--- src/rtl/pdm_pkg.sv ---
`default_nettype none
// ============================================================================
// Module      : pdm_pkg
// Description : Shared types and default constants for the PDM capture path.
// Revision    : 1.0 - initial release
// ============================================================================
package pdm_pkg;

    typedef enum logic [1:0] {
        IDLE   = 2'd0,
        WARMUP = 2'd1,
        RUN    = 2'd2
    } pdm_state_t;

    localparam int PDM_CLK_DIV  = 8;
    localparam int PDM_WARM_CYC = 1024;
    localparam int PDM_WARM_W   = 16;

endpackage
`default_nettype wire

--- src/rtl/pdm_sync2.sv ---
`default_nettype none
// ============================================================================
// Module      : pdm_sync2
// Description : Two-flop synchroniser for the asynchronous mic data pin.
// Revision    : 1.0 - initial release
// ============================================================================
module pdm_sync2 (
    input  logic clk,
    input  logic rst,
    input  logic d,
    output logic q
);

    logic r_meta;

    always_ff @(posedge clk or negedge rst) begin
        if (!rst) begin
            r_meta <= 1'b0;
            q      <= 1'b0;
        end else begin
            r_meta <= d;
            q      <= r_meta;
        end
    end

endmodule
`default_nettype wire

--- src/rtl/pdm_capture.sv ---
`default_nettype none
// ============================================================================
// Module      : pdm_capture
// Description : PDM bit-clock generator, pin synchroniser and L/R splitter.
// Revision    : 1.0 - initial release
// ============================================================================
module pdm_capture
    import pdm_pkg::*;
#(
    parameter int CLK_DIV  = PDM_CLK_DIV,
    parameter int L_PHASE  = CLK_DIV/2 - 1,
    parameter int R_PHASE  = CLK_DIV - 1,
    parameter int WARM_CYC = PDM_WARM_CYC
) (
    input  logic clk,
    input  logic rst,
    input  logic en,
    input  logic pdm_data,
    output logic pdm_clk,
    output logic we,
    output logic data_l,
    output logic data_r,
    output logic ready
);

    localparam int CW = $clog2(CLK_DIV);
    localparam logic [CW-1:0]         C_LAST      = CW'(CLK_DIV - 1);
    localparam logic [CW-1:0]         C_HALF      = CW'(CLK_DIV / 2);
    localparam logic [CW-1:0]         C_L         = CW'(L_PHASE);
    localparam logic [PDM_WARM_W-1:0] C_WARM      = PDM_WARM_W'(WARM_CYC);
    localparam logic [PDM_WARM_W-1:0] C_WARM_LAST = PDM_WARM_W'(WARM_CYC - 1);

    pdm_state_t            r_state;
    pdm_state_t            w_state_nxt;
    logic [CW-1:0]         r_div_cnt;
    logic [CW-1:0]         w_div_nxt;
    logic [PDM_WARM_W-1:0] r_warm;
    logic                  r_l_hold;
    logic                  w_sync;
    logic                  w_wrap;
    logic                  w_active;
    logic                  w_strobe;

    pdm_sync2 u_sync (
        .clk (clk),
        .rst (rst),
        .d   (pdm_data),
        .q   (w_sync)
    );

    assign w_wrap   = (r_div_cnt == C_LAST);
    assign w_active = en && (r_state != IDLE);
    assign w_strobe = en && (r_state == RUN) && w_wrap;
    assign ready    = (r_state == RUN);

    // Leaving IDLE restarts the divider so the enabling edge begins period 0.
    assign w_div_nxt = ((r_state == IDLE) || w_wrap) ? '0 : r_div_cnt + 1'b1;

    always_comb begin
        w_state_nxt = r_state;
        unique case (r_state)
            IDLE: begin
                if (en)
                    w_state_nxt = WARMUP;
            end
            WARMUP: begin
                if (!en)
                    w_state_nxt = IDLE;
                else if (w_wrap && (r_warm == C_WARM_LAST))
                    w_state_nxt = RUN;
            end
            RUN: begin
                if (!en)
                    w_state_nxt = IDLE;
            end
            default: w_state_nxt = IDLE;
        endcase
    end

    always_ff @(posedge clk or negedge rst) begin
        if (!rst)
            r_state <= IDLE;
        else
            r_state <= w_state_nxt;
    end

    always_ff @(posedge clk or negedge rst) begin
        if (!rst) begin
            r_div_cnt <= C_LAST;
            r_warm    <= '0;
            pdm_clk   <= 1'b0;
            we        <= 1'b0;
            data_l    <= 1'b0;
            r_l_hold  <= 1'b0;
        end else begin
            we <= 1'b0;
            if (!en) begin
                r_div_cnt <= C_LAST;
                r_warm    <= '0;
                pdm_clk   <= 1'b0;
            end else begin
                r_div_cnt <= w_div_nxt;
                pdm_clk   <= (w_div_nxt < C_HALF);
                if ((r_state == WARMUP) && w_wrap && (r_warm != C_WARM))
                    r_warm <= r_warm + 1'b1;
            end
            if (w_active && (r_div_cnt == C_L))
                r_l_hold <= w_sync;
            if (w_strobe) begin
                data_l <= r_l_hold;
                we     <= 1'b1;
            end
        end
    end

    // With the right phase on the last count, the sample goes straight out on the wrap edge.
    generate
        if (R_PHASE == CLK_DIV - 1) begin : g_r_direct
            always_ff @(posedge clk or negedge rst) begin
                if (!rst)
                    data_r <= 1'b0;
                else if (w_strobe)
                    data_r <= w_sync;
            end
        end else begin : g_r_hold
            localparam logic [CW-1:0] C_R = CW'(R_PHASE);
            logic r_r_hold;
            always_ff @(posedge clk or negedge rst) begin
                if (!rst) begin
                    r_r_hold <= 1'b0;
                    data_r   <= 1'b0;
                end else begin
                    if (w_active && (r_div_cnt == C_R))
                        r_r_hold <= w_sync;
                    if (w_strobe)
                        data_r <= r_r_hold;
                end
            end
        end
    endgenerate

endmodule
`default_nettype wire

--- config.mk ---
export PLATFORM = asap7
export DESIGN_NAME = pdm_capture
export DESIGN_NICKNAME = d
export VERILOG_FILES = /design/src/rtl/pdm_pkg.sv /design/src/rtl/pdm_sync2.sv /design/src/rtl/pdm_capture.sv
export SDC_FILE = /design/constraint.sdc
export NUM_CORES = 1
export LEC_CHECK = 0
export ABC_AREA = 1
export BUFFER_PORTS_ARGS = -buffer_cell BUFx2_ASAP7_75t_R
export CAP_MARGIN = 40
export CORE_ASPECT_RATIO = 1.25
export CORE_MARGIN = 1
export CORE_UTILIZATION = 35
export CORNER = TC
export CTS_CLUSTER_DIAMETER = 40
export DETAILED_ROUTE_END_ITERATION = 8
export SLEW_MARGIN = 20
export SYNTH_ARGS = -nofsm -noshare
export SYNTH_HDL_FRONTEND = slang
export SYNTH_SLANG_ARGS = --single-unit
--- constraint.sdc ---
# times in ps, capacitances in fF
create_clock -name clk -period 803 [get_ports clk]
set_input_delay 40.15 -clock clk [delete_from_list [all_inputs] [get_ports clk]]
set_output_delay 40.15 -clock clk [all_outputs]
set_load 5 [all_outputs]
==> results of run 1 <==
-- power groups by stage --
stage | logic [uW] | registers [uW] | clock network [uW]
2_1_floorplan | 8.06 | 29.5 | 0
3_3_place_gp | 9.70 | 29.7 | 0
3_5_place_dp | 9.74 | 29.7 | 0
4_1_cts | 9.99 | 28.7 | 18.2
5_1_grt | 10.7 | 28.8 | 19.3
6_report | 9.92 | 28.6 | 17.8
-- cell usage in the layout, fill, tap and decap left out, types with 3 or more instances in the layout --
cell | Yosys | routed
TIEHIx1 | 1 | 28
AND3x1 | 6 | 6
INVx1 | 26 | 26
NAND2x2 | 5 | 5
NAND3x1 | 3 | 3
OR3x1 | 5 | 5
BUFx2 | 1 | 14
AND2x2 | 5 | 5
AOI21x1 | 9 | 9
AO21x1 | 9 | 9
DFFASRHQNx1 | 28 | 28
NAND2x1 | 27 | 27
NOR2x1 | 28 | 28
OA21x2 | 3 | 3
NOR2x2 | 5 | 5
OAI21x1 | 16 | 16
-- how the worst max path moves through the flow --
stage,startpoint,endpoint,slack [ps],cells after the start
6_report,r_warm[12],r_warm[11],510,8
5_1_grt,r_warm[12],r_warm[11],499,8
2_1_floorplan,r_warm[10],r_warm[12],541,8
3_3_place_gp,r_warm[10],r_warm[11],518,9
3_5_place_dp,r_warm[10],r_warm[11],514,9
4_1_cts,r_warm[10],r_warm[11],508,9
-- area by class of cell --
class	instances	share of cell area
Tie cell	28	0.04090
Clock inverter	1	0.002434
Tap cell	70	0.06816
Timing Repair Buffer	11	0.02678
Clock buffer	3	0.007303
Sequential cell	28	0.3544
Inverter	30	0.04771
Multi-Input combinational cell	131	0.4523
-- sequential cells by signal, indices dropped and copies added, names as in the netlist --
name,cells
data_r,1
r_warm,16
u_sync.r_meta,1
we,1
r_state,2
r_div_cnt,3
data_l,1
pdm_clk,1
u_sync.q,1
r_l_hold,1
-- worst max-delay path: cells and delay by family, from the launching register on --
kind            cells  cell delay (ps)
compound gates      1               35
flops               1               91
buf+inv             1               18
simple gates        6              130
-- metrics by stage --
stage	utilization	std cells	cell area (sq um)
floorplan	-	222	27.41
global placement	0.4062	295	29.44
detailed placement	0.4062	295	29.44
CTS	0.4133	302	29.95
global route	0.4133	302	29.95
finish	0.4133	302	29.95
-- metal layers --
| layer | global-route usage | routed length [um] | share of wire | vias to the layer above |
|---|---|---|---|---|
| M3 | 0.1001 | 213 | 0.53 | 33 |
| M6 | 0 | 0 | 0 | 0 |
| M5 | 0.01557 | 10 | 0.025 | 0 |
| M7 | 0 | 0 | 0 | - |
| M2 | 0.1057 | 172 | 0.42 | 904 |
| M1 | - | - | - | 651 |
| M4 | 0.004225 | 9 | 0.022 | 10 |
-- cell families (layout without fill, tap and decap cells) --
group | count (synthesis) | after routing | share of synthesized area
and+or+nand+nor | 91 | 91 | 0.3452
AOI/OAI and AO/OA | 37 | 37 | 0.1529
buffers and inverters | 35 | 45 | 0.07727
DFF | 28 | 28 | 0.4047
xor gates and xnor gates | 3 | 3 | 0.01834
other | 1 | 28 | 0.001668
==> flow_metrics.py, run 1 <==
metrics = {
    "run_status": {
        "outcome": "complete, no violations",
    },
    "power": {
        "comb_power_share": 0.176,
        "seq_power_share": 0.508,
        "p_sw_uw": 21.18,
        "power_uw": 56.37,
        "intPower_uw": 35.17,
        "p_sw_frac": 0.3758,
        "powerDensity_nw_per_um2": 1882,
        "power_leakage_uw": 0.01971,
        "clockPowerShare": 0.316,
        "max-vdd-ir-drop_mv": 0.5814,
    },
    "place": {
        "port_buffers": 8,
        "gp_congestion": 0.5055,
        "dp_slack_ps": 514.4,
        "dp_hpwl_um": 305.6,
    },
    "synthesis": {
        "synth_commonest_cells": "28 x DFFASRHQNx1, 28 x NOR2x1, 27 x NAND2x1",
        "synth_cells": 195,
        "synth_area_sq_um": 26.23,
        "synth_ff_type": "DFFASRHQNx1",
        "synth_top_area_cell": "DFFASRHQNx1",
        "postSynthAreaPerCell_sq_um": 0.1345,
        "yosysSeqAreaShare": 0.4047,
        "synth_seq_cells": 28,
        "yosysTopAreaCellShare": 0.4047,
        "synth_cell_types": 28,
        "async_reset_ff_frac": 1.000,
        "synth_area_leaders": "DFFASRHQNx1 40%, NOR2x1 9.3%, NAND2x1 9.0%",
        "yosysWarnings": 1,
    },
    "detailed_routing": {
        "drt-pass1-iter-count": 2,
        "postRouteWirelength_um": 405,
        "first_iter_violations": 42,
        "drcViolationCount": 0,
        "vias_per_cell": 5.291,
        "wl_per_cell_um": 1.341,
        "postRouteAntennaNets": 0,
        "num_vias": 1598,
    },
    "worst_hold_path": {
        "hp-start": "pdm_data",
        "min-delay-path-class": "in -> reg",
        "holdPathEnd": "u_sync.r_meta",
        "whs_path_depth": 3,
    },
    "clocking": {
        "cts_tree": "built",
        "clk_latency_ps": 54,
        "clockBufferDepth": 2,
        "tritoncts.num_buffers": 3,
        "htreeDepth": 1,
        "clk_pin_slew_ps": 51,
        "cts_resized": 0,
        "hold_buffers": 3,
        "post-cts-setup-buffers": 0,
        "cts_sinks": 28,
        "cts_root_buf": "BUFx2",
    },
    "sta": {
        "fin_worst_hold_slack_ps": 9.981,
        "skew_ps": 5.411,
        "period_needed_ps": 292.7,
        "fin_crit_sh": 0.3645,
        "slew_violations": 0,
        "worstMarginPinSlew_ps": 128.5,
        "worst_slack_ps": 510.3,
        "final_hold_viol_count": 0,
        "maxSlewHeadroom": 0.5984,
        "max_freq_ghz": 3.417,
        "final.setup.tns_ps": 0,
        "rsz0062_at_grt": "no",
        "setup_viol": 0,
    },
    "worst_setup_path": {
        "slowest_delay_ps": 91,
        "path_class": "reg -> reg",
        "r2r_cells": 8,
        "r2r-start": "r_warm[12]",
        "cp_data_required_time_ps": 840,
        "arrival_ps": 330,
        "r2r-end": "r_warm[11]",
        "r2r_slack_ps": 510,
        "crit_path_end_kind": "register",
        "worstPathMaxFanout": 8,
        "startpoint_type": "register",
        "cp_slowest_cell": "DFFASRHQNx1",
        "crit_chain": "NAND2x1 > NOR2x1 > NAND2x1 > OAI21x1 > NOR2x1 > INVx2 > AND2x4 > NOR2x2",
    },
    "global_route": {
        "grt_usage": 0.04676,
        "grt_pass1_vias": 1529,
        "grt_max_degree": 29,
        "grt_pass1_wl_um": 687,
        "overflow": 0,
    },
    "cells_and_area": {
        "nets": 237,
        "seqCellArea_sq_um": 10.61,
        "multi_input_area_sq_um": 13.54,
        "drive_above_1_share": 0.1897,
        "diodes": 0,
        "area_growth_pct": 14.18,
        "fill_cells": 382,
    },
    "floorplan": {
        "rows": 35,
        "core_area_sq_um": 72.46,
        "ioPinCount": 9,
        "die_height_um": 11.68,
        "dieArea_sq_um": 113.8,
        "die_w_um": 9.742,
        "start_util": 0.3620,
    },
    "flow_run": {
        "cap_violations": 0,
    },
}
(Power assumes the default switching activity.)
==> run 2: changes to the inputs <==
Settings changed: ABC_AREA 1 to 0.
Clock period 803 ps to 290 ps, I/O delays scaled along.
==> flow_metrics.py, run 2 <==
metrics = {
    "run_status": {
        "outcome": "complete, but fails checks",
        "violations": "setup timing",
    },
    "power": {
        "p_sw_frac": 0.3329,
        "comb_power_share": 0.197,
        "p_sw_uw": 50.03,
        "seq_power_share": 0.524,
        "power_leakage_uw": 0.02004,
        "intPower_uw": 100.2,
        "max-vdd-ir-drop_mv": 1.692,
        "powerDensity_nw_per_um2": 5707,
        "clockPowerShare": 0.278,
    },
    "cells_and_area": {
        "diodes": 0,
        "reg_top3": "r_warm: 16 flops, r_div_cnt: 3 flops, r_state: 2 flops",
        "layout_common_cells": "28 x DFFASRHQNx1, 28 x TIEHIx1, 23 x BUFx3",
        "regMostFlops": "r_warm",
        "area_growth_pct": 31.06,
        "drive_above_1_share": 0.3724,
        "nets": 202,
        "largest_register_ffs": 16,
        "fill_cells": 310,
    },
    "global_route": {
        "grt_busiest_layer": "M3",
        "grt_pass1_vias": 1301,
        "overflow": 0,
        "grt_pass1_wl_um": 567,
        "grtUsagem4": 0.01075,
        "grt_max_degree": 26,
        "use_m3": 0.1082,
        "use_m2": 0.09534,
        "grt_usage": 0.04733,
    },
    "synthesis": {
        "synth_ff_type": "DFFASRHQNx1",
        "synth_area_sq_um": 20.09,
        "yosysTopAreaCellShare": 0.5283,
        "synth_area_leaders": "DFFASRHQNx1 53%, OR4x1 5.1%, XOR2x2 4.8%",
        "yosysWarnings": 1,
        "synth_cell_types": 23,
        "async_reset_ff_frac": 1.000,
        "synth_top_area_cell": "DFFASRHQNx1",
        "synth_cells": 129,
        "postSynthAreaPerCell_sq_um": 0.1557,
        "synth_seq_cells": 28,
        "yosysSeqAreaShare": 0.5283,
        "yosys.cell_count.top_type": "DFFASRHQNx1",
        "synth_commonest_cells": "28 x DFFASRHQNx1, 16 x INVx1, 10 x OR4x1",
    },
    "sta": {
        "final_hold_viol_count": 0,
        "fin_crit_sh": 1.004,
        "period_needed_ps": 291.1,
        "setup_viol": 1,
        "rsz0062_at_grt": "yes",
        "max_freq_ghz": 3.436,
        "skew_ps": 4.807,
        "slew_violations": 0,
        "worstMarginPinSlew_ps": 108.1,
        "maxSlewHeadroom": 0.6622,
        "worst_slack_ps": -1.076,
        "fin_worst_hold_slack_ps": 7.221,
        "final.setup.tns_ps": -1.076,
    },
    "clocking": {
        "cts_tree": "built",
        "clk_latency_ps": 50,
        "cts_root_buf": "BUFx2",
        "htreeDepth": 1,
        "clk_pin_slew_ps": 43,
        "tritoncts.num_buffers": 3,
        "clockBufferDepth": 2,
        "cts_sinks": 28,
    },
    "floorplan": {
        "dieArea_sq_um": 91.88,
        "ioPinCount": 9,
        "die_height_um": 10.47,
        "start_util": 0.3556,
        "rows": 31,
        "die_w_um": 8.776,
        "core_area_sq_um": 56.50,
    },
    "worst_setup_path": {
        "startpoint_type": "register",
        "worstPathMaxFanout": 4,
        "crit_path_end_kind": "register",
        "r2r_cells": 5,
        "cp_data_required_time_ps": 326,
        "arrival_ps": 327,
        "path_class": "reg -> reg",
    },
    "detailed_routing": {
        "wl_per_cell_um": 1.295,
        "drt-pass1-iter-count": 2,
        "vias_per_cell": 5.225,
        "postRouteAntennaNets": 0,
        "postRouteWirelength_um": 334,
        "first_iter_violations": 28,
        "drcViolationCount": 0,
        "num_vias": 1348,
    },
    "place": {
        "dp_hpwl_um": 239.2,
        "gp_congestion": 0.5164,
        "port_buffers": 8,
    },
    "worst_hold_path": {
        "whs_path_depth": 4,
        "min-delay-path-class": "in -> reg",
    },
    "flow_run": {
        "cap_violations": 0,
    },
}
-- run 2: changes by cell type in the layout (fill, tap and decap cells not counted), sizes merged, moves of 3 or more --
cell / delta
AND2: +3
AO21: -5
AOI21: -5
BUF: +30
INV: -15
NAND2: -24
NAND3: -3
NOR2: -28
OA211: +3
OAI21: -13
OR2: +3
OR4: +10
XNOR2: +3
XOR2: +4
-- run 2: power groups by stage --
stage	clock, uW	combinational, uW	sequential [uW]
after floorplan	0	16.7	82.2
after global placement	0	23.9	81.6
after detailed placement	0	24.3	81.7
after CTS	43.8	28.2	78.8
after global routing	46.5	31.4	79.0
final	41.8	29.7	78.8
-- run 2: worst max-delay path: stages (launching register included) --
cell,delay [ps]
DFFASRHQNx1,70
OR4x1,52
OR4x1,54
OR4x1,47
XOR2x2,36
AND2x4,18
-- run 2: timing repair --
| action | CTS | global route |
|---|---|---|
| pin swaps | 4 | 4 |
| setup endpoints to repair | 2 | 2 |
| setup buffers | 3 | 6 |
| hold buffers | 9 | 0 |
| hold endpoints to repair | 31 | 0 |
| resized for setup | 0 | 0 |
-- run 2: final timing paths --
kind	startpoint	end	slack, ps
min reg2reg	u_sync.r_meta	u_sync.q	45
min	pdm_data	u_sync.r_meta	7
max	r_div_cnt[1]	r_warm[15]	-1
min in group asynchronous	rst	r_div_cnt[2]	12
max in group asynchronous	rst	r_warm[10]	224
max reg2reg	r_div_cnt[1]	r_warm[15]	-1
-- run 2: logic make-up after synthesis --
| family | share of synthesized area |
|---|---|
| compound gates | 0.08563 |
| xor+xnor | 0.08055 |
| buf+inv | 0.05298 |
| flops | 0.5283 |
| other cells | 0.002177 |
| simple gates | 0.2504 |
-- run 2: layout make-up --
class | instances | area (sq um) | share of cell area
Sequential cell | 28 | 10.61 | 0.4031
Inverter | 16 | 0.6998 | 0.02658
Timing Repair Buffer | 41 | 3.397 | 0.1290
Tie cell | 28 | 1.225 | 0.04651
Tap cell | 62 | 1.808 | 0.06866
Multi-Input combinational cell | 80 | 8.369 | 0.3178
Clock buffer | 3 | 0.2187 | 0.008306
-- run 2: per-layer routing --
metal	routed length (um)	part of all wire
M2	125	0.37
M3	187	0.56
M4	16	0.048
M5	5	0.015
M6	0	0
M7	0	0
-- run 2: per-stage QoR --
stage | utilization | worst slack (ps) | total power [uW] | cell area, sq um | cells
2_1_floorplan | - | -11.74 | 98.95 | 21.27 | 156
3_3_place_gp | 0.4366 | 4.829 | 105.5 | 24.67 | 237
3_5_place_dp | 0.4366 | 2.009 | 106.1 | 24.67 | 237
4_1_cts | 0.4568 | -1.713 | 150.9 | 25.81 | 252
5_1_grt | 0.4661 | -5.630 | 156.9 | 26.33 | 258
6_report | 0.4661 | -1.076 | 150.3 | 26.33 | 258
==> run 3: changes to the inputs <==
Settings changed: SETUP_SLACK_MARGIN set to 15.0.
==> flow_metrics.py, run 3 (synthesis gave the netlist of run 2 again) <==
metrics = {
    "detailed_routing": {
        "first_iter_violations": 11,
        "postRouteAntennaNets": 0,
        "vias_per_cell": 5.195,
        "drt-pass1-iter-count": 2,
        "dr_wl_m3_um": 178,
        "dr_wl_m4_um": 15,
        "wl_per_cell_um": 1.281,
        "postRouteWirelength_um": 328,
        "drcViolationCount": 0,
        "m2_length_um": 129,
        "num_vias": 1330,
    },
    "clocking": {
        "clk_latency_ps": 51,
        "cts_root_buf": "BUFx2",
        "cts_sinks": 28,
        "cts_tree": "built",
        "clockBufferDepth": 2,
        "htreeDepth": 1,
        "tritoncts.num_buffers": 3,
        "clk_pin_slew_ps": 44,
    },
    "place": {
        "dp_cells": 236,
        "gp_congestion": 0.5429,
        "dp_hpwl_um": 228.9,
        "port_buffers": 8,
    },
    "floorplan": {
        "die_height_um": 10.47,
        "core_area_sq_um": 56.50,
        "die_w_um": 8.776,
        "start_util": 0.3556,
        "dieArea_sq_um": 91.88,
        "ioPinCount": 9,
        "rows": 31,
    },
    "global_route": {
        "grt_usage": 0.04560,
        "overflow": 0,
        "grt_pass1_vias": 1315,
        "grt_max_degree": 26,
        "grt_pass1_wl_um": 555,
    },
    "worst_setup_path": {
        "crit_path_end_kind": "register",
        "crit_chain": "OR4x1 > OR4x1 > OR4x1 > XOR2x2 > AND2x4",
        "path_class": "reg -> reg",
        "r2r_slack_ps": -2,
        "crit_path_start": "r_warm[1]",
        "crit_end": "r_warm[15]",
        "arrival_ps": 327,
        "cp_data_required_time_ps": 325,
        "startpoint_type": "register",
        "slowest_delay_ps": 70,
        "r2r-start": "r_warm[1]",
        "path_common_cell": "OR4x1",
        "worstPathMaxFanout": 5,
        "cp_slowest_cell": "DFFASRHQNx1",
        "r2r_cells": 5,
        "r2r-end": "r_warm[15]",
    },
    "sta": {
        "worst_slack_ps": -2.138,
        "maxSlewHeadroom": 0.6597,
        "period_needed_ps": 292.1,
        "worstMarginPinSlew_ps": 108.9,
        "slew_violations": 0,
        "skew_ps": 5.893,
        "rsz0062_at_grt": "yes",
        "fin_crit_sh": 1.007,
        "final_hold_viol_count": 0,
        "setup_viol": 1,
        "max_freq_ghz": 3.423,
    },
    "power": {
        "powerDensity_nw_per_um2": 5699,
        "power_leakage_uw": 0.01971,
        "max-vdd-ir-drop_mv": 1.550,
    },
    "cells_and_area": {
        "final_util": 0.4622,
        "drive_above_1_share": 0.3660,
        "largest_register_ffs": 16,
        "layout_common_cells": "28 x DFFASRHQNx1, 28 x TIEHIx1, 23 x BUFx2",
        "instances_no_fill": 256,
        "regMostFlops": "r_warm",
        "diodes": 0,
        "area_growth_pct": 29.97,
        "reg_top3": "r_warm: 16 flops, r_div_cnt: 3 flops, r_state: 2 flops",
        "nets": 200,
    },
    "run_status": {
        "violations": "setup timing",
        "outcome": "complete, but fails checks",
    },
    "worst_hold_path": {
        "min-delay-path-class": "in -> reg",
    },
    "flow_run": {
        "cap_violations": 0,
    },
}
[run 3: cell types whose count changed in the layout (fill, tap and decap cells not counted), sizes merged]
cell / before / now
BUF: 44 / 42
[run 3: what timing repair did]
action                                  CTS  global route
resized for setup                         0             1
setup buffers                             2             3
pin swaps                                 8             8
hold endpoints to repair                 35             1
endpoints found under the setup margin    7             9
gates cloned                              0             0
hold buffers                             11             1
[run 3: critical path, delay by kind of cell, from the launching register on]
family        cells  cell delay [ps]
xor+xnor          1               36
simple gates      4              169
flops             1               70
[run 3: metrics by stage]
| stage | TNS [ps] | total power (uW) | setup WS, ps | cell area (sq um) | hold slack (ps) |
|---|---|---|---|---|---|
| global route | -15.50 | 155.0 | -9.016 | 26.11 | 1.514 |
| detailed placement | 0 | 105.9 | 3.401 | 24.52 | 20.37 |
| finish | -2.138 | 148.8 | -2.138 | 26.11 | 1.731 |
| floorplan | -11.73 | 98.95 | -11.73 | 21.27 | -12.17 |
| global placement | 0 | 105.6 | 8.204 | 24.52 | 20.01 |
| CTS | -3.595 | 150.3 | -3.595 | 25.72 | -1.043 |
[run 3: area by class of cell]
class / count / area (sq um)
tap: 62 / 1.808
sequential: 28 / 10.61
timing repair buffer: 39 / 3.178
fill: 301 / 30.38
clock buffer: 3 / 0.2187
tie: 28 / 1.225
inverter: 16 / 0.6998
multi-input combinational: 80 / 8.369
[run 3: how the worst min path moves through the flow]
stage	start	end	slack, ps	depth (start not counted)
after floorplan	rst	r_div_cnt[0]	-12	0
after global placement	pdm_data	u_sync.r_meta	20	1
after detailed placement	pdm_data	u_sync.r_meta	20	1
after CTS	en	r_warm[7]	-1	2
after global routing	en	r_warm[5]	2	2
final	en	r_warm[5]	2	2
[run 3: metal layers]
| layer | part of all wire | track usage | vias up |
|---|---|---|---|
| M1 | - | - | 528 |
| M2 | 0.39 | 0.09043 | 752 |
| M3 | 0.54 | 0.1042 | 45 |
| M4 | 0.046 | 0.01164 | 5 |
| M5 | 0.015 | 0.01345 | 0 |
| M6 | 0 | 0 | 0 |
| M7 | 0 | 0 | - |
[run 3: power breakdown]
part / leakage [uW] / internal [uW] / switching, uW / total (uW)
clock: 0.000205 / 10.9 / 31.2 / 42.1
sequential: 0.00428 / 76.3 / 2.46 / 78.8
combinational: 0.0152 / 11.6 / 16.3 / 28.0
total: 0.0197 / 98.9 / 49.9 / 149
